This design was run with a modified .lib file in place of the original IHP SG13G2 PDK's. Gate delays, capacitances and power were changed (see the excerpt below), so these are not the results of the original IHP SG13G2. The PDK's .lef, .gds and wire RC files are unchanged.

[config.mk]
export PLATFORM = ihp-sg13g2
export DESIGN_NAME = lsu_arbiter
export DESIGN_NICKNAME = d
export VERILOG_FILES = /design/src/rtl/lsu_arbiter.sv
export SDC_FILE = /design/constraint.sdc
export NUM_CORES = 1
export LEC_CHECK = 0
export BUFFER_PORTS_ARGS = -buffer_cell sg13g2_buf_2
export CORE_ASPECT_RATIO = 1.5
export CORE_MARGIN = 20
export CORE_UTILIZATION = 53
export CTS_CLUSTER_DIAMETER = 80
export DETAILED_ROUTE_END_ITERATION = 10
export LIB_FILES = /design/modified/sg13g2_stdcell_typ_1p20V_25C.lib
export PLACE_DENSITY = 0.91
export SLEW_MARGIN = 40
export SYNTH_ARGS = -nofsm -noshare
export SYNTH_HDL_FRONTEND = slang
export SYNTH_SLANG_ARGS = --single-unit
[constraint.sdc]
create_clock -name i_clk -period 3 [get_ports i_clk]
set_clock_uncertainty 0.15 [all_clocks]
set_input_delay 0.6 -clock i_clk [delete_from_list [all_inputs] [get_ports i_clk]]
set_output_delay 0.6 -clock i_clk [all_outputs]
set_load 0.05 [all_outputs]
[src/rtl/lsu_arbiter.sv]
// Two-port round-robin arbiter in front of a single LSU/data-memory port.
// One transaction is in flight at a time; load data returns MEM_LAT cycles after o_mem_req.
`timescale 1ns/1ps

module lsu_arbiter #(
  parameter int MEM_LAT = 1
) (
  input  logic        i_clk,
  input  logic        i_rst_n,

  input  logic        i_m0_req,
  input  logic        i_m0_wren,
  input  logic [31:0] i_m0_addr,
  input  logic [31:0] i_m0_wdata,
  output logic        o_m0_gnt,
  output logic        o_m0_done,
  output logic [31:0] o_m0_rdata,

  input  logic        i_m1_req,
  input  logic        i_m1_wren,
  input  logic [31:0] i_m1_addr,
  input  logic [31:0] i_m1_wdata,
  output logic        o_m1_gnt,
  output logic        o_m1_done,
  output logic [31:0] o_m1_rdata,

  output logic        o_mem_req,
  output logic        o_mem_wren,
  output logic [31:0] o_mem_addr,
  output logic [31:0] o_mem_wdata,
  input  logic [31:0] i_mem_rdata
);

  typedef enum logic [1:0] {
    IDLE,
    ISSUE,
    WAIT
  } state_e;

  localparam logic [2:0] LAT_M1 = 3'(MEM_LAT - 1);

  state_e      state_q, state_d;
  logic [2:0]  cnt_q,   cnt_d;
  logic        ptr_q,   ptr_d;    // 1: port 1 wins a tie
  logic        owner_q, owner_d;
  logic        wren_q,  wren_d;
  logic [31:0] addr_q,  addr_d;
  logic [31:0] wdata_q, wdata_d;
  logic        done0_q, done0_d;
  logic        done1_q, done1_d;
  logic [31:0] rdata0_q, rdata0_d;
  logic [31:0] rdata1_q, rdata1_d;
  logic        gnt0, gnt1;

  always_comb begin
    // NOTE: every signal written here gets a default first, so no path leaves one unassigned and no latch is inferred.
    state_d  = state_q;
    cnt_d    = cnt_q;
    ptr_d    = ptr_q;
    owner_d  = owner_q;
    wren_d   = wren_q;
    addr_d   = addr_q;
    wdata_d  = wdata_q;
    done0_d  = 1'b0;
    done1_d  = 1'b0;
    rdata0_d = rdata0_q;
    rdata1_d = rdata1_q;
    gnt0     = 1'b0;
    gnt1     = 1'b0;

    case (state_q)
      IDLE: begin
        if (i_m0_req && (!i_m1_req || !ptr_q)) begin
          gnt0    = 1'b1;
          owner_d = 1'b0;
          wren_d  = i_m0_wren;
          addr_d  = i_m0_addr;
          wdata_d = i_m0_wdata;
          ptr_d   = 1'b1;
          state_d = ISSUE;
        end else if (i_m1_req) begin
          gnt1    = 1'b1;
          owner_d = 1'b1;
          wren_d  = i_m1_wren;
          addr_d  = i_m1_addr;
          wdata_d = i_m1_wdata;
          ptr_d   = 1'b0;
          state_d = ISSUE;
        end
      end

      ISSUE: begin
        if (wren_q) begin
          done0_d = !owner_q;
          done1_d = owner_q;
          state_d = IDLE;
        end else begin
          cnt_d   = LAT_M1;
          state_d = WAIT;
        end
      end

      WAIT: begin
        if (cnt_q == 3'd0) begin
          done0_d = !owner_q;
          done1_d = owner_q;
          if (owner_q) rdata1_d = i_mem_rdata;
          else         rdata0_d = i_mem_rdata;
          state_d = IDLE;
        end else begin
          cnt_d = cnt_q - 3'd1;
        end
      end

      default: state_d = IDLE;
    endcase
  end

  // NOTE: state registers use non-blocking assignments so every flop samples pre-edge values.
  always_ff @(posedge i_clk or negedge i_rst_n) begin
    if (!i_rst_n) begin
      state_q  <= IDLE;
      cnt_q    <= 3'd0;
      ptr_q    <= 1'b0;
      owner_q  <= 1'b0;
      wren_q   <= 1'b0;
      addr_q   <= 32'd0;
      wdata_q  <= 32'd0;
      done0_q  <= 1'b0;
      done1_q  <= 1'b0;
      rdata0_q <= 32'd0;
      rdata1_q <= 32'd0;
    end else begin
      state_q  <= state_d;
      cnt_q    <= cnt_d;
      ptr_q    <= ptr_d;
      owner_q  <= owner_d;
      wren_q   <= wren_d;
      addr_q   <= addr_d;
      wdata_q  <= wdata_d;
      done0_q  <= done0_d;
      done1_q  <= done1_d;
      rdata0_q <= rdata0_d;
      rdata1_q <= rdata1_d;
    end
  end

  // Grants are combinational, so they are masked while reset is held.
  assign o_m0_gnt    = gnt0 & i_rst_n;
  assign o_m1_gnt    = gnt1 & i_rst_n;
  assign o_m0_done   = done0_q;
  assign o_m1_done   = done1_q;
  assign o_m0_rdata  = rdata0_q;
  assign o_m1_rdata  = rdata1_q;

  assign o_mem_req   = (state_q == ISSUE);
  assign o_mem_wren  = o_mem_req & wren_q;
  assign o_mem_addr  = addr_q;
  assign o_mem_wdata = wdata_q;

endmodule
[ihp-sg13g2_excerpts/config.mk]
# Some lines of ihp-sg13g2/config.mk
# A value set with ?= is a default, which the design's own settings replace.
export DONT_USE_CELLS += \
sg13g2_lgcp_1 \
sg13g2_sighold \
sg13g2_slgcp_1 \
sg13g2_dfrbp_2
export MIN_ROUTING_LAYER    ?= Metal2
export MAX_ROUTING_LAYER    ?= Metal5
[ihp-sg13g2_excerpts/tech.lef]
# Some lines of ihp-sg13g2/lef/sg13g2_tech.lef
LAYER Metal2
  TYPE ROUTING ;
  DIRECTION VERTICAL ;
  PITCH 0.48 ;
  WIDTH 0.20 ;
END Metal2
LAYER Metal3
  TYPE ROUTING ;
  DIRECTION HORIZONTAL ;
  PITCH 0.42 ;
  WIDTH 0.20 ;
END Metal3
LAYER Metal4
  TYPE ROUTING ;
  DIRECTION VERTICAL ;
  PITCH 0.48 ;
  WIDTH 0.20 ;
END Metal4
LAYER Metal5
  TYPE ROUTING ;
  DIRECTION HORIZONTAL ;
  PITCH 0.42 ;
  WIDTH 0.20 ;
END Metal5
# Some lines of ihp-sg13g2/lef/sg13g2_stdcell.lef
SITE CoreSite
  CLASS CORE ;
  SIZE 0.48 BY 3.78 ;
END CoreSite
[ihp-sg13g2_excerpts/setRC.tcl]
# Some lines of ihp-sg13g2/setRC.tcl
# Resistance in kohm and capacitance in pF, per um of wire. Final timing uses extracted values instead.
set_layer_rc -layer Metal2 -resistance 2.53519E-03 -capacitance 1.69121E-04
set_layer_rc -layer Metal3 -resistance 1.54329E-03 -capacitance 1.82832E-04
set_layer_rc -layer Metal4 -resistance 6.31424E-04 -capacitance 1.66454E-04
set_layer_rc -layer Metal5 -resistance 6.84051E-04 -capacitance 8.57431E-05
set_wire_rc -signal -resistance 2.07259E-03 -capacitance 1.73072E-04
set_wire_rc -clock -resistance 2.48603E-03 -capacitance 1.44812E-04
[ihp-sg13g2_excerpts/modified/cells.lib]
/* Modified .lib (not the original IHP SG13G2 values) */
/* Excerpt of the modified library that the flow read. Cells: for some kinds of gate, the type with
   the most instances after synthesis (run 1). Some cells of the worst setup path after synthesis
   (run 1) are included. Delay tables are given for some arcs of that path, cut to the rows and
   columns near its slews and loads. The other tables are samples, cut to their first index points.
   Other cells, attributes and tables are omitted. */
/* /design/modified/sg13g2_stdcell_typ_1p20V_25C.lib (modified) */
library (sg13g2_stdcell_typ_1p20V_25C) {
  delay_model : table_lookup;
  capacitive_load_unit (1,pf);
  leakage_power_unit : "1pW";
  time_unit : "1ns";
  voltage_unit : "1V";
  nom_voltage : 1.2;
  power_lut_template (POWER_7x7ds1) {
    variable_1 : input_transition_time;
    variable_2 : total_output_net_capacitance;
  }
  lu_table_template (TIMING_DELAY_7x7ds1) {
    variable_1 : input_net_transition;
    variable_2 : total_output_net_capacitance;
  }
  power_lut_template (passive_POWER_7x1ds1) {
    variable_1 : input_transition_time;
  }
  cell (sg13g2_a21o_1) {
    area : 12.7008;
    cell_leakage_power : 64.9014;
    pin (X) {
      direction : "output";
      function : "((A1*A2)+B1)";
      timing () {
        related_pin : "A1";
        timing_sense : positive_unate;
        timing_type : combinational;
        cell_rise (TIMING_DELAY_7x7ds1) {
          index_1 ("0.0186, 0.0966");
          index_2 ("0.001, 0.0234");
          values ( \
            "0.120345, 0.225675", \
            "0.173798, 0.279314" \
          );
        }
      }
    }
    pin (A1) {
      direction : "input";
      capacitance : 0.00288063;
    }
    pin (A2) {
      direction : "input";
      capacitance : 0.00297578;
    }
    pin (B1) {
      direction : "input";
      capacitance : 0.00278953;
    }
  }
  cell (sg13g2_and2_1) {
    area : 9.072;
    pin (X) {
      direction : "output";
      function : "(A*B)";
      timing () {
        related_pin : "B";
        timing_sense : positive_unate;
        timing_type : combinational;
        cell_rise (TIMING_DELAY_7x7ds1) {
          index_1 ("0.0186, 0.0966, 0.174");
          index_2 ("0.0234, 0.039, 0.0648");
          values ( \
            "0.166251, 0.218123, 0.303346", \
            "0.203983, 0.255921, 0.341179", \
            "0.230491, 0.282498, 0.367911" \
          );
        }
      }
    }
    pin (A) {
      direction : "input";
      capacitance : 0.00300022;
    }
    pin (B) {
      direction : "input";
      capacitance : 0.00299262;
    }
  }
  cell (sg13g2_and3_1) {
    area : 12.7008;
    cell_leakage_power : 73.331;
    pin (X) {
      direction : "output";
      function : "(A*B*C)";
      timing () {
        related_pin : "C";
        timing_sense : positive_unate;
        timing_type : combinational;
        cell_rise (TIMING_DELAY_7x7ds1) {
          index_1 ("0.0186, 0.0966, 0.174");
          index_2 ("0.001, 0.0234, 0.039");
          values ( \
            "0.12253, 0.212206, 0.264692", \
            "0.15708, 0.247533, 0.299903", \
            "0.181807, 0.273995, 0.326665" \
          );
        }
      }
    }
    pin (A) {
      direction : "input";
      capacitance : 0.00299215;
    }
    pin (B) {
      direction : "input";
      capacitance : 0.002967;
    }
    pin (C) {
      direction : "input";
      capacitance : 0.00297653;
    }
  }
  cell (sg13g2_buf_2) {
    area : 9.072;
    pin (X) {
      direction : "output";
      function : "A";
      timing () {
        related_pin : "A";
        timing_sense : positive_unate;
        timing_type : combinational;
        cell_fall (TIMING_DELAY_7x7ds1) {
          index_1 ("0.0186, 0.0966");
          index_2 ("0.001, 0.0468, 0.078");
          values ( \
            "0.0488382, 0.0980544, 0.126165", \
            "0.077863, 0.128119, 0.156298" \
          );
        }
      }
    }
    pin (A) {
      direction : "input";
      capacitance : 0.00264545;
    }
  }
  cell (sg13g2_buf_4) {
    area : 14.5152;
    cell_leakage_power : 148.436;
    pin (X) {
      direction : "output";
      function : "A";
      timing () {
        related_pin : "A";
        timing_sense : positive_unate;
        timing_type : combinational;
        cell_rise (TIMING_DELAY_7x7ds1) {
          index_1 ("0.0186, 0.0966");
          index_2 ("0.001, 0.0936");
          values ( \
            "0.0566902, 0.117178", \
            "0.0900496, 0.151483" \
          );
        }
      }
    }
    pin (A) {
      direction : "input";
      capacitance : 0.00373917;
    }
  }
  cell (sg13g2_dfrbpq_1) {
    area : 48.9888;
    cell_leakage_power : 296.099;
    pin (Q) {
      direction : "output";
      function : "IQ";
      timing () {
        related_pin : "CLK";
        timing_sense : non_unate;
        timing_type : rising_edge;
        cell_rise (TIMING_DELAY_7x7ds1) {
          index_1 ("0.0186, 0.0966, 0.174");
          index_2 ("0.001, 0.0234");
          values ( \
            "0.137555, 0.194969", \
            "0.170617, 0.228538", \
            "0.193206, 0.25102" \
          );
        }
      }
    }
    pin (CLK) {
      direction : "input";
      capacitance : 0.00315744;
      internal_power () {
        rise_power (passive_POWER_7x1ds1) {
          index_1 ("0.0186, 0.0966, 0.174");
          values ( \
            "0.00950025, 0.00916803, 0.00919073" \
          );
        }
      }
    }
    pin (D) {
      direction : "input";
      capacitance : 0.00161837;
    }
    pin (RESET_B) {
      direction : "input";
      capacitance : 0.00579879;
    }
    ff (IQ,IQN) {
      clear : "RESET_B'";
      clocked_on : "CLK";
      next_state : "D";
    }
  }
  cell (sg13g2_inv_1) {
    area : 5.4432;
    cell_leakage_power : 34.6518;
    pin (Y) {
      direction : "output";
      function : "!(A)";
      timing () {
        related_pin : "A";
        timing_sense : negative_unate;
        timing_type : combinational;
        cell_rise (TIMING_DELAY_7x7ds1) {
          index_1 ("0.0186, 0.0966, 0.174");
          index_2 ("0.001, 0.0234, 0.039");
          values ( \
            "0.0273511, 0.112913, 0.170422", \
            "0.0529784, 0.169414, 0.229215", \
            "0.0657809, 0.21417, 0.280945" \
          );
        }
      }
    }
    pin (A) {
      direction : "input";
      capacitance : 0.00344094;
    }
  }
  cell (sg13g2_mux2_1) {
    area : 18.144;
    cell_leakage_power : 98.5356;
    pin (X) {
      direction : "output";
      function : "(!S*A0)+(S*A1)";
      timing () {
        related_pin : "A0";
        timing_sense : positive_unate;
        timing_type : combinational;
        cell_rise (TIMING_DELAY_7x7ds1) {
          index_1 ("0.0186, 0.0966");
          index_2 ("0.001, 0.0234, 0.039");
          values ( \
            "0.0777625, 0.147273, 0.190965", \
            "0.112718, 0.182556, 0.226343" \
          );
        }
      }
      internal_power () {
        related_pin : "S";
        rise_power (POWER_7x7ds1) {
          index_1 ("0.0186, 0.0966");
          index_2 ("0.001, 0.0234, 0.039");
          values ( \
            "0.0124352, 0.0129566, 0.0129943", \
            "0.01231, 0.012805, 0.012885" \
          );
        }
      }
    }
    pin (A0) {
      direction : "input";
      capacitance : 0.00347569;
    }
    pin (A1) {
      direction : "input";
      capacitance : 0.00360576;
    }
    pin (S) {
      direction : "input";
      capacitance : 0.00631289;
    }
  }
  cell (sg13g2_nand2_2) {
    area : 10.8864;
    pin (Y) {
      direction : "output";
      function : "!(A*B)";
      timing () {
        related_pin : "A";
        timing_sense : negative_unate;
        timing_type : combinational;
        cell_rise (TIMING_DELAY_7x7ds1) {
          index_1 ("0.0186, 0.0966");
          index_2 ("0.001, 0.0468");
          values ( \
            "0.0278049, 0.117903", \
            "0.0530018, 0.175919" \
          );
        }
      }
    }
    pin (A) {
      direction : "input";
      capacitance : 0.00698952;
    }
    pin (B) {
      direction : "input";
      capacitance : 0.00714141;
    }
  }
  cell (sg13g2_nand4_1) {
    area : 10.8864;
    cell_leakage_power : 49.4488;
    pin (Y) {
      direction : "output";
      function : "!(A*B*C*D)";
      internal_power () {
        related_pin : "D";
        rise_power (POWER_7x7ds1) {
          index_1 ("0.0186, 0.0966");
          index_2 ("0.001, 0.0234");
          values ( \
            "0.00216245, 0.00212771", \
            "0.00197511, 0.00205063" \
          );
        }
      }
    }
    pin (A) {
      direction : "input";
      capacitance : 0.00358879;
    }
    pin (B) {
      direction : "input";
      capacitance : 0.00376292;
    }
    pin (C) {
      direction : "input";
      capacitance : 0.00378634;
    }
    pin (D) {
      direction : "input";
      capacitance : 0.00374917;
    }
  }
  cell (sg13g2_nor2_1) {
    area : 7.2576;
    cell_leakage_power : 49.7541;
    pin (Y) {
      direction : "output";
      function : "!(A+B)";
      timing () {
        related_pin : "A";
        timing_sense : negative_unate;
        timing_type : combinational;
        cell_rise (TIMING_DELAY_7x7ds1) {
          index_1 ("0.0186, 0.0966, 0.174");
          index_2 ("0.001, 0.0234, 0.039");
          values ( \
            "0.0457232, 0.18848, 0.286339", \
            "0.0715156, 0.222404, 0.320592", \
            "0.0855301, 0.252004, 0.351444" \
          );
        }
      }
    }
    pin (A) {
      direction : "input";
      capacitance : 0.00331434;
    }
    pin (B) {
      direction : "input";
      capacitance : 0.00318178;
    }
  }
  cell (sg13g2_o21ai_1) {
    area : 9.072;
    cell_leakage_power : 82.316;
    pin (Y) {
      direction : "output";
      function : "!((A1+A2)*B1)";
      timing () {
        related_pin : "A1";
        timing_sense : negative_unate;
        timing_type : combinational;
        cell_rise (TIMING_DELAY_7x7ds1) {
          index_1 ("0.0186, 0.0966, 0.174");
          index_2 ("0.001, 0.0234");
          values ( \
            "0.0541416, 0.181138", \
            "0.0772321, 0.207386", \
            "0.092246, 0.22985" \
          );
        }
      }
    }
    pin (A1) {
      direction : "input";
      capacitance : 0.00340527;
    }
    pin (A2) {
      direction : "input";
      capacitance : 0.00337401;
    }
    pin (B1) {
      direction : "input";
      capacitance : 0.00324173;
    }
  }
  cell (sg13g2_or2_1) {
    area : 9.072;
    cell_leakage_power : 63.1923;
    pin (X) {
      direction : "output";
      function : "(A+B)";
      timing () {
        related_pin : "A";
        timing_sense : positive_unate;
        timing_type : combinational;
        cell_rise (TIMING_DELAY_7x7ds1) {
          index_1 ("0.0186, 0.0966");
          index_2 ("0.001, 0.0234");
          values ( \
            "0.0546757, 0.118671", \
            "0.0907245, 0.155227" \
          );
        }
      }
    }
    pin (A) {
      direction : "input";
      capacitance : 0.00271563;
    }
    pin (B) {
      direction : "input";
      capacitance : 0.00252683;
    }
  }
}
The following results are with the modified .lib, not the original.
---- After elaboration in Yosys (flattened, before gate mapping) ----
Cells that the tools add are included.
storage, ports and cells
  bits of input ports ..................... 166
  word-level logic and storage cells ...... 65
  register bits ........................... 138
  output and inout bits ................... 134
cells by class
  equal/unequal tests ..................... 6
  bitwise gates (word level) .............. 4
  reduce and logical (&&, ||, !) cells .... 14
  add/sub/neg operators ................... 1
  multiplexer cells ....................... 29
operators by type and width
  cell                   count
  $mux W32               4
  $mux W1                15
  $reduce_and A3 Y1      3
  $mux W2                4
  $mux W3                2
  $ne A2 B2 Y1 const B   3
  $pmux W2 S3            1
  $pmux W3 S2            1
  $pmux W1 S2            2
  $reduce_and A2 Y1      2
  $reduce_bool A2 Y1     2
  $and A1 B1 Y1          3
  $logic_not A1 Y1       3
  $logic_not A3 Y1       1
  $ne A3 B3 Y1 const B   1
  $sub A3 B1 Y3 const B  1
  $eq A2 B1 Y1 const B   1
  $eq A2 B2 Y1 const B   1
  $logic_not A2 Y1       1
  $logic_and A1 B1 Y1    1
  $logic_or A1 B1 Y1     1
  $not A1 Y1             1

---- Longest topological paths before layout ----
Gate-level depths: netlist (run 1).
  depth in word-level cells ............... 6
  depth in mapped cells ................... 7
  depth with buffers taken out ............ 3

---- Least setup slack after synthesis (run 1) ----
OpenSTA, ideal clock, no wires.
  kind .................................... input to output
  from .................................... input i_m1_req
  to ...................................... output o_m0_gnt
  arrival time ............................ 1.238 ns
  slack ................................... 1.012 ns
  path buffers ............................ 2
  stages .................................. 5
  data required time ...................... 2.250 ns
  path through ............................ buf_2 > nand2_2 > buf_4 > and3_1 > and2_1
between the ends
  word-level cells in the longest chain between the ends .. 6
RTL lines
  item                 line  text
  start, declared      19    input logic i_m1_req,
  $logic_not A1 Y1     73    if (i_m0_req && (!i_m1_req || !ptr_q)) begin
  $logic_or A1 B1 Y1   73
  $logic_and A1 B1 Y1  73
  $mux W1              73
  $mux W1              71    case (state_q)
  $and A1 B1 Y1        149   assign o_m0_gnt = gnt0 & i_rst_n;
  end, declared        15    output logic o_m0_gnt,
Every way passes these cells.

---- Final worst setup path (run 1) ----
  from .................................... input i_m0_req
  to ...................................... output o_m0_gnt
between the ends
  word-level cells in the longest chain between the ends .. 4
RTL lines
  item                 line  text
  start, declared      11    input logic i_m0_req,
  $logic_and A1 B1 Y1  73
  $mux W1              73
  $mux W1              71
  $and A1 B1 Y1        149
Every way passes these cells.

---- The excerpt's cells in the synthesized netlist (run 1) ----
cells by type
  cell type                      count  area (sq um)
  dfrbpq_1                       138    6760.5
  nand4_1                        130    1415.2
  o21ai_1                        68     616.9
  mux2_1                         60     1088.6
  buf_4                          20     290.3
  buf_2                          17     154.2
  a21o_1                         4      50.8
  and3_1                         4      50.8
  and2_1                         4      36.3
  nor2_1                         4      29.0
  inv_1                          3      16.3
  nand2_2                        1      10.9
  or2_1                          1      9.1
  types not in the excerpt (16)  117    1435.2
  all cells                      571    11964.1

---- Slew, load and delay along the worst setup path after synthesis (run 1) ----
OpenSTA, ideal clock, no wires.
start of the path
  kind .................................... input to output
  input arrival ........................... 0.6000 ns
arcs
  cell type  arc     edges         input transition (ns)  load capacitance (pF)  cell delay (ns)
  buf_2      A -> X  fall -> fall  0.0000                 0.0263                 0.0689
  nand2_2    A -> Y  fall -> rise  0.0415                 0.0085                 0.0516
  buf_4      A -> X  rise -> rise  0.0474                 0.0381                 0.0934
  and3_1     C -> X  rise -> rise  0.0442                 0.0059                 0.1536
  and2_1     B -> X  rise -> rise  0.0523                 0.0500                 0.2708
at the end point
  arrival time ............................ 1.2383 ns
  data required time ...................... 2.2500 ns
  slack ................................... 1.0117 ns

The following results are with the modified .lib, not the original.
==> results of run 1 <==
==> per-layer routing <==
metal	wire length [um]	share of wire, %	up-vias
Metal1	-	-	3073
Metal2	16950	50	3023
Metal5	15	0.044	-
Metal4	1856	5.5	8
Metal3	15130	45	304
==> area by class of cell <==
class                   instances  area (um^2)  share of cell area (%)
repair buffers                408         3504                   21.92
clock inverters                10        54.43                  0.3406
inverters                       3        16.33                  0.1022
clock buffers                  49         1504                   9.411
flip-flops and latches        138         6760                   42.30
multi-input cells             360         4144                   25.93
==> sequential cells by signal, summed over array words and instances, names as in the netlist <==
signal	count
o_m0_done	1
wren_q	1
ptr_q	1
owner_q	1
o_mem_addr	32
o_mem_wdata	32
o_m0_rdata	32
o_m1_rdata	32
state_q	2
cnt_q	3
o_m1_done	1
==> power breakdown <==
part / switching (mW) / total, mW / internal [mW]
Combinational: 2.71 / 3.88 / 1.17
Clock: 0.717 / 2.03 / 1.32
Sequential: 0.358 / 3.56 / 3.20
Total: 3.79 / 9.48 / 5.69
==> worst paths after layout <==
kind	start	endpoint	slack (ps)
max	i_m0_req	o_m0_gnt	990
min	owner_q$_DFFE_PN0P_	o_m0_done$_DFF_PN0_	140
max reg2reg	state_q[0]$_DFFE_PN0P_	o_mem_wdata[0]$_DFFE_PN0P_	1090
min reg2reg	owner_q$_DFFE_PN0P_	o_m0_done$_DFF_PN0_	140
max in group asynchronous	i_rst_n	o_mem_addr[7]$_DFFE_PN0P_	1560
min in group asynchronous	i_rst_n	o_m0_rdata[22]$_DFFE_PN0P_	470
==> metrics by stage <==
step | instance area, um^2 | hold slack, ps
3_5_place_dp | 14420 | 120.5
6_report | 15980 | 142.1
4_1_cts | 15980 | 136.5
3_3_place_gp | 14420 | 115.6
2_1_floorplan | 11960 | 87.37
5_1_grt | 15980 | 147.6
==> layout by cell type (no fill, tap or decap) <==
cell / netlist / layout
o21ai_1: 68 / 68
a22oi_1: 1 / 1
buf_8: 8 / 33
nand2b_2: 2 / 2
dfrbpq_1: 138 / 138
mux2_2: 4 / 4
nor3_1: 1 / 1
a21oi_1: 1 / 1
buf_1: 19 / 109
nand3_1: 65 / 65
or2_1: 1 / 1
nor2b_1: 1 / 1
nand4_1: 130 / 130
nor2_1: 4 / 4
and2_1: 4 / 4
a21o_1: 4 / 4
nor2b_2: 2 / 2
buf_16: 6 / 16
and3_1: 4 / 4
inv_1: 3 / 13
nor2_2: 2 / 2
nand2_1: 1 / 1
nor3_2: 1 / 1
mux2_1: 60 / 60
nand2_2: 1 / 1
nand2b_1: 2 / 2
nor4_1: 1 / 1
buf_2: 17 / 299
==> kinds of logic after synthesis <==
group / after synthesis
DFF: 138
AOI/OAI and AO/OA: 74
muxes: 64
and+or+nand+nor: 222
buffers and inverters: 73
==> worst register-to-register path, stage by stage (launching register included) <==
cell	delay [ps]
dfrbpq_1	200
nor2_2	90
buf_1	170
buf_1	170
buf_1	170
buf_1	160
buf_1	150
buf_1	160
nand4_1	240
nand3_1	130
==> results list, run 1 <==
- Result of the run: complete, but fails checks
* Failing checks: fanout limit
- Routability-driven placement finished with a final weighted congestion of 0.6353.
- Entering global routing, the biggest net connects 17 pins.
- Summed over all layers, the global routing overflow is 0.
- Most frequent cell after synthesis: dfrbpq_1
* Cell type with the highest occurrence count on the critical path: buf_2
- Remaining max-slew budget at the tightest pin: around 90%
- At the end of the flow, the number of nets in the layout was about 1,100.
* Hold bufs inserted after CTS: 0
* Post-cts sizing count: 0
* Worst path depth: 5
- The number of cells on the worst reg-to-reg path is 9.
* Cell at the slowest stage of the critical path: and3_1
- In the routed design, unresolved DRC markers number 0.
- Clock buffer count from CTS: 49
* Synth Net Count: 737
- The critical path in this run is classified as primary input to output port.
* Final core utilization: 73.50%
- Subtracting the final worst setup slack from the clock period gives 2015 ps.
- Lkg Pwr: 297.3 nW
- Clock slew seen by the registers of the worst setup and hold paths: 20 ps
- In this run the clock root is driven by a buf_8.
- Number of antenna violations at the first check in global routing: 0
- Sequential cell area fraction in the yosys report: 56.51%
* Max-fanout violation count: 1
- The area growth from synthesis to layout is 33.59%.
- # setup viols final: 0
- The first global-routing pass estimated 49.98 mm of wire.
- Final std cells w/o fill: between 900 and 1,000
* Antenna Diode Count: 0
- In this run the post-CTS setup repair buffer count came out at 0.
* Top cell family by delay on the critical path: simple AND/OR/NAND/NOR gates
- The worst-case IR drop observed on VDD is 11.87 mV.
- Final max-slew violation count: 0
* Max Freq: 0.4963 GHz
- CP Launch Type: primary input
* Biggest fanout along the worst timing path: 8
- Worst slack, placed: approximately 850 ps
- Initial detailed-routing violation count: 490
* Fraction of final layout cells with drive strength greater than 1: between 30% and 40%
- The number of buffers and inverters on the critical path is 3.
* Input/output buffers: 299
- Multiplexer cells account for around 9.8% of the synthesized area.
- For this configuration, the core starts out at a cell density of about 55%.
* Sum of internal, switching and leakage power: roughly 9.5 mW
- Summing the areas of all compound-gate instances in the mapped netlist gives 5.747% of the synthesized area.
- Using the TritonRoute via totals, the vias-per-cell ratio works out to between 6 and 7.
- Largest family of logic cells by synthesized area: simple AND/OR/NAND/NOR gates
* Global routing Metal2 resource utilization: 30.19%
- Total half-perimeter wirelength after legalization and detailed placement: 26.89 mm
- Mean cell area of the mapped netlist: 20.95 um^2
- The path class of the tightest hold or removal check is flop to flop.
- The final layout contains routed wiring with a total length of 33.95 mm.
- Worst endpoint data arrival time: 1260 ps
- Max Root-Sink Buffers: 3
- In this run the count of I/O pins placed on the die edge is 300.
* Vertical extent of the die: about 220 um
- Along the worst hold path, the cell count comes to 1.
- The tool flagged a number of max-cap violations equal to 0.
- The worst setup path is captured at an output port.
* Via count of the first global-routing pass: approximately 6,500
* Mapped cell area: 11,960 um^2
- Overall routing resource usage: 12.29%
- The commonest cells after synthesis are 138 x dfrbpq_1, 130 x nand4_1, 68 x o21ai_1, 65 x nand3_1, 60 x mux2_1.
- The number of failing hold endpoints at the final stage was 0.
* H-tree depth reported by CTS: 5
* Overall via count from detail_route: 6,408
- The clock net in this run drives a total of 138 sinks.
- Horizontal die dimension: 162.7 um
- Of all cell types, the one taking the most synthesized area is dfrbpq_1.
- Warnings from Yosys: 1
- Share of the synthesized netlist area taken by xor and xnor gates: 0%
- Sorting the synthesized cells by area gives the leading types as dfrbpq_1 57%, nand4_1 12%, mux2_1 9.1%.
- The largest single stage delay on the critical path is approximately 210 ps.
- Walking the worst path, the cells encountered are buf_2 > buf_1 > and3_1 > and2_1 > buf_2.
* Number of nets with antenna violations after detailed routing: 0
- The pre-antenna-repair detailed-routing pass consisted of 5 iterations.
* Fraction of the cycle the final worst path needs: 67.16%
* Rows: 47
* Placed cell count: 909
* Transition time at the pin with the least slew margin: roughly 250 ps
- For the worst-skew pair, the clock arrives at the later sink with an insertion delay of 280 ps.
- Total Negative Setup Slacks: 0 ps
- Total core area: 21,750 um^2
* Gate Count Post-Synth: 571
- After detailed routing, the average wire length per cell comes to 35.07 um.
- The share of synthesized area in the top cell type comes to 56.51%.
- For this run, global-route usage on Metal3 was measured as 19.25%.
- Most congested layer reported by global routing: Metal2
- After layout, the worst setup slack is about 1000 ps.
* Main flop type after synthesis: dfrbpq_1
* Power per Cell Area: slightly below 600 nW/um^2
- Required time worst endpoint: 2250 ps
- In this run, distinct cell masters in the synthesized netlist total 29.
- After filler insertion, the fill cell instance count of the layout stands at 882.
- Metal4 capacity usage during global routing: 0.9416%
- Total of flip-flops plus latches after synthesis: 138
- Inserted tap cell count: 0
- The synthesized netlist devotes 19.12% of its cell area to simple gates.
* Setup repair after global routing missed its margin: no
- TritonCTS built the clock tree.
- The die covers between 30,000 and 40,000 um^2.
(Power assumes the default switching activity.)
==> run 2, diff against run 1 <==
--- a/config.mk
+++ b/config.mk
@@ -8,11 +8,11 @@
 export BUFFER_PORTS_ARGS = -buffer_cell sg13g2_buf_2
 export CORE_ASPECT_RATIO = 1.5
 export CORE_MARGIN = 20
-export CORE_UTILIZATION = 53
+export CORE_UTILIZATION = 45
 export CTS_CLUSTER_DIAMETER = 80
 export DETAILED_ROUTE_END_ITERATION = 10
 export LIB_FILES = /design/modified/sg13g2_stdcell_typ_1p20V_25C.lib
-export PLACE_DENSITY = 0.91
+export PLACE_DENSITY = 0.83
 export SLEW_MARGIN = 40
 export SYNTH_ARGS = -nofsm -noshare
 export SYNTH_HDL_FRONTEND = slang
==> constraint.sdc (replaced) <==
create_clock -name i_clk -period 1.8 [get_ports i_clk]
set_clock_uncertainty 0.15 [all_clocks]
set_input_delay 0.36 -clock i_clk [delete_from_list [all_inputs] [get_ports i_clk]]
set_output_delay 0.36 -clock i_clk [all_outputs]
set_load 0.05 [all_outputs]
The following results are with the modified .lib, not the original.
==> run 2 against run 1 <==
- the flow still finishes with violations (fanout limit)
- worst hold slack worse by 43 ps
- critical endpoint is now o_m1_gnt
- flip-flop and latch count unchanged
- register-to-register slack worse by 780 ps
- first-iteration DRC count down 19%
- via count down 0.87%
- setup slack worse by 790 ps
- clock power up 66%
- non-clock buffer count up 21
- global-route usage down 1.6 points
- power up 66%
- cell count up 2.2%
==> results list, run 2 (same netlist as run 1, synthesis figures left out) <==
- The arrival time of the worst setup path was 1100 ps (-160 ps).
* Hold bufs inserted after CTS: 0 (unchanged)
* Net count of the finished layout: 1,147 (+1.9%)
- TritonCTS built the clock tree.
- The number of buffers on the longest clock path is 3 (unchanged).
* Area of the multi-input gates: 4144 um^2 (unchanged)
* Fraction of the cycle the final worst path needs: approximately 90%
* Fill cell count: 1,283 (+45%)
* Area of all placed cells without fillers: 16,160 um^2 (+1.1%)
- The global router's overall resource usage was 10.67% (-1.6 points).
- Worst min path class: primary input to flop
* Post-route minimum period: 1608 ps
* Final max-slew violation count: 0 (unchanged)
- The pin count of the biggest net entering global routing was 17 (unchanged).
- Total core area: 26,130 um^2 (+20%)
- Inserted tap cell count: 0 (unchanged)
* Post-detailed-placement cell area: 14,580 um^2 (+1.1%)
* Number of nets with antenna violations after detailed routing: 0 (unchanged)
- The worst setup path is captured at an output port.
- The count of final setup violators came to 0 (unchanged).
- The vertical die dimension is 239.7 um (+7.0%).
* Sink Count: 138 (unchanged)
* Placed cell count: 927 (+2.0%)
* Total half-perimeter wirelength after legalization and detailed placement: 27.11 mm (+0.81%)
- The detailed-routing wirelength on Metal2 was 15.14 mm (-11%).
- STA classifies the critical path startpoint as a flop.
* Antenna Diode Count: 0 (unchanged)
- Initial core utilization: 45.78% (-9.2 points)
* Layout-stage area growth over the synthesis result: 35.06%
* Result of the run: complete, but fails checks
* Fraction of final layout cells with drive strength greater than 1: 36.91% (-0.28 points)
- Wirelength, routed: 33.28 mm (-2.0%)
- Final Hold Slack: 99.19 ps (-42.92 ps)
- H-tree depth reported by CTS: 5 (unchanged)
- The tree is rooted in a buf_8.
* GR Overflow Total: 0 (unchanged)
- Detailed-router iteration count before antenna repair: 4 (-1)
* Max Freq: just over 0.6 GHz
- Routability-driven placement congestion ratio: 0.6779 (+6.7%)
- Area taken by flip-flops and latches: 6760 um^2 (unchanged)
- Final std cells w/o fill: 989 (+2.2%)
- The overall die area was 41,500 um^2 (+14%).
- Via count of the first global-routing pass: 6,543 (+1.1%)
* Number of antenna violations at the first check in global routing: 0 (unchanged)
- The setup TNS was 0 ps (unchanged).
* Clock slew seen by the registers of the worst setup and hold paths: 20 ps (about the same)
- CP Class: flop to output port
- The worst max-slew margin expressed relative to the limit was 86.63% (-3.5 points).
- Final Hold Vio Count: 0 (unchanged)
* Wire length of the first global-routing pass: 49.38 mm (-1.2%)
* Required time worst endpoint: 1290 ps (-960 ps)
- Post-cts sizing count: 0 (unchanged)
- Max cap viols: 0 (unchanged)
- The detail-routed via count per cell was 6.423 (-3.0%).
* Transition time at the pin with the least slew margin: 335.1 ps (+86.59 ps)
* Routed length per placed instance: 33.65 um (-4.1%)
- The total Metal3 wirelength after detailed routing is 16.24 mm (+7.3%).
- The number of max-fanout violations in the final report came to 1 (unchanged).
- The power per cell area came to 974.5 nW/um^2 (+64%).
- The count of port buffers added during placement was 299 (unchanged).
- The library cell used most frequently in the layout, excluding fill and tap cells, is buf_2.
- Peak supply drop: 7.756 mV (-35%)
- The clock buffer count from CTS came to 49 (unchanged).
* Rows: 52 (+11%)
- The first-iteration detailed-routing DRC count came to 395 (-19%).
- The highest fanout seen on the critical path is 7 (-1).
- The detailed router used layers up to and including Metal5.
- Overall via count from detail_route: 6,352 (-0.87%)
- Clock insertion delay at the later pin of the skew report: 290 ps (about the same)
* Remaining routing DRC violations: 0 (unchanged)
* Wire length on Metal4: 1.887 mm (+1.7%)
- The power after layout came to 15.75 mW (+66%).
* Failing checks: fanout limit
- The x dimension of the die came to 173.1 um (+6.4%).
- Setup repair after global routing missed its margin: no
- The static leakage came to 464.3 nW (+56%).
* Number of I/O pins: 300 (unchanged)
- The library cells used most frequently in the layout, excluding fill and tap cells, are 303 x buf_2, 138 x dfrbpq_1, 130 x nand4_1.
-- run 2: changes by cell type in the layout (fill, tap and decap cells not counted), sizes merged --
cell  previous run  this run
buf            457       478
-- run 2: power breakdown --
part / internal, mW / total (mW) / switching (mW)
Combinational: 2.00 / 6.48 / 4.48
Clock: 2.20 / 3.36 / 1.16
Sequential: 5.34 / 5.90 / 0.564
-- run 2: cell type report --
| cell class | instances | area share (%) |
|---|---|---|
| multi-input cells | 360 | 25.65 |
| clock buffers | 49 | 9.308 |
| inverters | 3 | 0.1011 |
| clock inverters | 10 | 0.3369 |
| repair buffers | 429 | 22.77 |
| flip-flops and latches | 138 | 41.84 |
-- run 2: repair_timing --
item | CTS | global route
setup buffers | 0 | 3
endpoints found under the hold margin | 0 | 0
endpoints found under the setup margin | 0 | 2
-- run 2: per-stage QoR --
| stage | worst slack (ps) | utilization, % |
|---|---|---|
| global placement | 272.6 | 55.76 |
| floorplan | 291.7 | - |
| global route | 83.85 | 61.83 |
| detailed placement | 203.8 | 55.78 |
| CTS | 81.88 | 61.75 |
| finish | 192.5 | 61.83 |
-- run 2: critical path: stages, from the launching register on --
cell,delay [ps]
dfrbpq_1,200
nor2_2,140
and3_1,220
and2_1,130
buf_2,120
-- run 2: per-layer routing --
| layer | vias up | track usage, % |
|---|---|---|
| Metal1 | 3102 | - |
| Metal2 | 2965 | 24.59 |
| Metal3 | 283 | 18.16 |
| Metal4 | 2 | 0.7313 |
| Metal5 | - | 0 |
-- run 2: final timing paths --
| kind | from | to | slack [ps] | cells after the start |
|---|---|---|---|---|
| worst max-delay path | state_q[1]$_DFFE_PN0P_ | o_m1_gnt | 190 | 4 |
| worst min-delay path | i_mem_rdata[11] | o_m1_rdata[11]$_DFFE_PN0P_ | 100 | 2 |
| worst max register to register | state_q[1]$_DFFE_PN0P_ | o_m0_rdata[0]$_DFFE_PN0P_ | 310 | 4 |
| worst min register to register | owner_q$_DFFE_PN0P_ | o_m0_done$_DFF_PN0_ | 100 | 1 |
| max in group asynchronous | i_rst_n | o_m0_rdata[4]$_DFFE_PN0P_ | 760 | 4 |
| min in group asynchronous | i_rst_n | o_m1_done$_DFF_PN0_ | 260 | 2 |
==> run 3, diff against run 2 <==
--- a/config.mk
+++ b/config.mk
@@ -8,11 +8,11 @@
 export BUFFER_PORTS_ARGS = -buffer_cell sg13g2_buf_2
 export CORE_ASPECT_RATIO = 1.5
 export CORE_MARGIN = 20
-export CORE_UTILIZATION = 45
+export CORE_UTILIZATION = 53
 export CTS_CLUSTER_DIAMETER = 80
 export DETAILED_ROUTE_END_ITERATION = 10
 export LIB_FILES = /design/modified/sg13g2_stdcell_typ_1p20V_25C.lib
-export PLACE_DENSITY = 0.83
+export PLACE_DENSITY = 0.91
 export SLEW_MARGIN = 40
 export SYNTH_ARGS = -nofsm -noshare
 export SYNTH_HDL_FRONTEND = slang
==> constraint.sdc (replaced) <==
create_clock -name i_clk -period 2.04 [get_ports i_clk]
set_clock_uncertainty 0.15 [all_clocks]
set_input_delay 0.408 -clock i_clk [delete_from_list [all_inputs] [get_ports i_clk]]
set_output_delay 0.408 -clock i_clk [all_outputs]
set_load 0.05 [all_outputs]
The following results are with the modified .lib, not the original.
==> run 3 against run 2 <==
- clock-buffer cell count is the same
- clock power decreased by 11%
- worst hold slack improved by 4.0 ps
- die area is 12% lower
- design area down 0.40%
- first-iteration DRC count rose by 45%
- the flow still finishes with violations (fanout limit)
- largest power group unchanged
==> results list, run 3 (same netlist as run 1, synthesis figures left out) <==
- The I/O pin count is 300 (unchanged).
- Worst endpoint data arrival time: 1190 ps (+90 ps)
* Clock slew seen by the registers of the worst setup and hold paths: 20 ps (about the same)
- The x dimension of the die came to 162.7 um (-6.0%).
- Total core area: 21,750 um^2 (-17%)
- Dividing the final minimum period by the clock period gives 85.88%.
- Remaining routing DRC violations: 0 (unchanged)
- Number of antenna violations at the first check in global routing: 0 (unchanged)
- CP Class: flop to output port
* Area of the multi-input gates: 4144 um^2 (unchanged)
- The static leakage came to 294.1 nW (-37%).
- The clock share of power was 21.4% (about the same).
- Overall via count from detail_route: 6,397 (+0.71%)
* Transition time at the pin with the least slew margin: 239.8 ps (-95.27 ps)
- Initial detailed-routing violation count: 574 (+45%)
- Sum of internal, switching and leakage power: 13.91 mW (-12%)
- Number of nets with antenna violations after detailed routing: 0 (unchanged)
- Die outline area: 36,440 um^2 (-12%)
- Routed length per placed instance: 34.42 um (+2.3%)
* Fraction of final layout cells with drive strength greater than 1: 37.00% (+0.097 points)
- The count of port buffers added during placement is 299 (unchanged).
* Layout-stage area growth over the synthesis result: 34.52%
* Detailed-router iteration count before antenna repair: 5 (+1)
- The row count is 47 (-9.6%).
- The count of max-cap constraint violations came to 0 (unchanged).
* Final max-slew violation count: 0 (unchanged)
- Post-cts sizing count: 0 (unchanged)
- The clock latency of the later-clocked register in the worst-skew pair came to 280 ps (about the same).
- The pin count of the biggest net entering global routing was 17 (unchanged).
- The final-stage net count came to 1,139 (-0.70%).
- Biggest fanout along the worst timing path: 8 (+1)
* Max Root-Sink Buffers: 3 (unchanged)
- The internal power summed over all cells is 8.392 mW (-12%).
* Total half-perimeter wirelength after legalization and detailed placement: 27.03 mm (-0.28%)
* Worst min path class: flop to flop
- CP Launch Type: flop
- The switching power share of the total is 39.68% (+0.25 points).
- The length in cells of the worst reg-to-reg path was 7 (+3).
* Number of cells on the worst hold path: 1 (-1)
* Vertical extent of the die: 224.0 um (-6.5%)
- TritonCTS clock tree: done
- For the finished layout, the period the worst path requires is 1752 ps.
* Max Freq: 0.5708 GHz
- Area taken by flip-flops and latches: 6760 um^2 (unchanged)
* Hold bufs inserted after CTS: 0 (unchanged)
- The effective utilization at floorplan came to 55.02% (+9.2 points).
- Critical path endpoint category: output port
* Clock buffer count from CTS: 49 (unchanged)
* Detail-routed via count per cell: 6.521 (+1.5%)
* Most common cell after layout, fill and taps aside: buf_2
- The post-CTS setup buffer count came to 0 (unchanged).
* Max-fanout violation count: 1 (unchanged)
- The setup TNS was 0 ps (unchanged).
- The final-layout fill cell count came to 863 (-33%).
* Result of the run: complete, but fails checks
* Final Hold Vio Count: 0 (unchanged)
- The number of H-tree levels was 5 (unchanged).
- The final weighted congestion in routability-driven placement is 0.6451 (-4.8%).
- The relative contribution of combinational cells to total power came to 41.1% (about the same).
* Antenna Diode Count: 0 (unchanged)
- The sink count of the clock tree is 138 (unchanged).
- # setup viols final: 0 (unchanged)
- The checks that failed: fanout limit.
- Setup repair after global routing left no endpoint under its margin.
- Wirelength, routed: 33.77 mm (+1.5%)
* Clock Root Buffer: buf_8
* Overall routing resource usage: 12.28% (+1.6 points)
* Sequential group share of total power: 37.5% (about the same)
* Wire length of the first global-routing pass: 49.80 mm (+0.85%)
* GR Overflow Total: 0 (unchanged)
- The tap cell instance count is 0 (unchanged).
* Power per Cell Area: 864.5 nW/um^2 (-11%)
- NetSw: 5.520 mW (-11%)
* Top library cells by usage in the layout, fill and taps aside: 300 x buf_2, 138 x dfrbpq_1, 130 x nand4_1
- Peak supply drop: 18.09 mV (+130%)
* Via count of the first global-routing pass: 6,478 (-0.99%)
* Remaining max-slew budget at the tightest pin: 90.43% (+3.8 points)
* Required time worst endpoint: 1480 ps (+190 ps)
==> run 3: critical path, cell delays in order (launching register included) <==
cell      delay (ps)
dfrbpq_1         210
nor2_2           210
and3_1           230
and2_1           140
buf_2            130
==> run 3: layout make-up <==
type	count	area share (%)
clock buffers	49	9.346
inverters	3	0.1015
repair buffers	421	22.46
multi-input cells	360	25.75
flip-flops and latches	138	42.01
clock inverters	10	0.3382
==> run 3: final timing paths <==
| kind | from | end | slack, ps |
|---|---|---|---|
| min in group asynchronous | i_rst_n | state_q[0]$_DFFE_PN0P_ | 300 |
| hold reg to reg | owner_q$_DFFE_PN0P_ | o_m0_done$_DFF_PN0_ | 100 |
| setup reg to reg | state_q[0]$_DFFE_PN0P_ | o_mem_addr[28]$_DFFE_PN0P_ | 440 |
| max in group asynchronous | i_rst_n | o_m1_rdata[19]$_DFFE_PN0P_ | 810 |
| hold / removal | owner_q$_DFFE_PN0P_ | o_m0_done$_DFF_PN0_ | 100 |
| setup / recovery | state_q[0]$_DFFE_PN0P_ | o_m0_gnt | 290 |
==> run 3: through the flow <==
stage	utilization [%]	setup slack [ps]	instances	area [um^2]	hold slack (ps)
6_report	74.01	288.1	981	16090	103.2
5_1_grt	74.01	231.9	981	16090	84.16
4_1_cts	74.01	270.7	981	16090	99.41
3_5_place_dp	66.84	340.2	922	14540	109.7
3_3_place_gp	66.84	382.6	922	14540	105.6
2_1_floorplan	-	435.7	571	11960	87.37
==> run 3: power groups by stage <==
stage / sequential, mW / clock [mW] / combinational [mW]
after floorplan: 7.09 / 0 / 2.36
after global placement: 5.15 / 0 / 5.57
after detailed placement: 5.22 / 0 / 5.67
after CTS: 5.22 / 2.98 / 5.72
after global routing: 5.31 / 3.12 / 6.04
final: 5.22 / 2.98 / 5.72
==> run 3: per-layer routing <==
metal | up-vias | track usage, % | wire length (um)
Metal5 | - | 0 | 33
Metal4 | 8 | 0.2568 | 1775
Metal3 | 307 | 19.49 | 15350
Metal2 | 2994 | 30.52 | 16600
Metal1 | 3088 | - | -
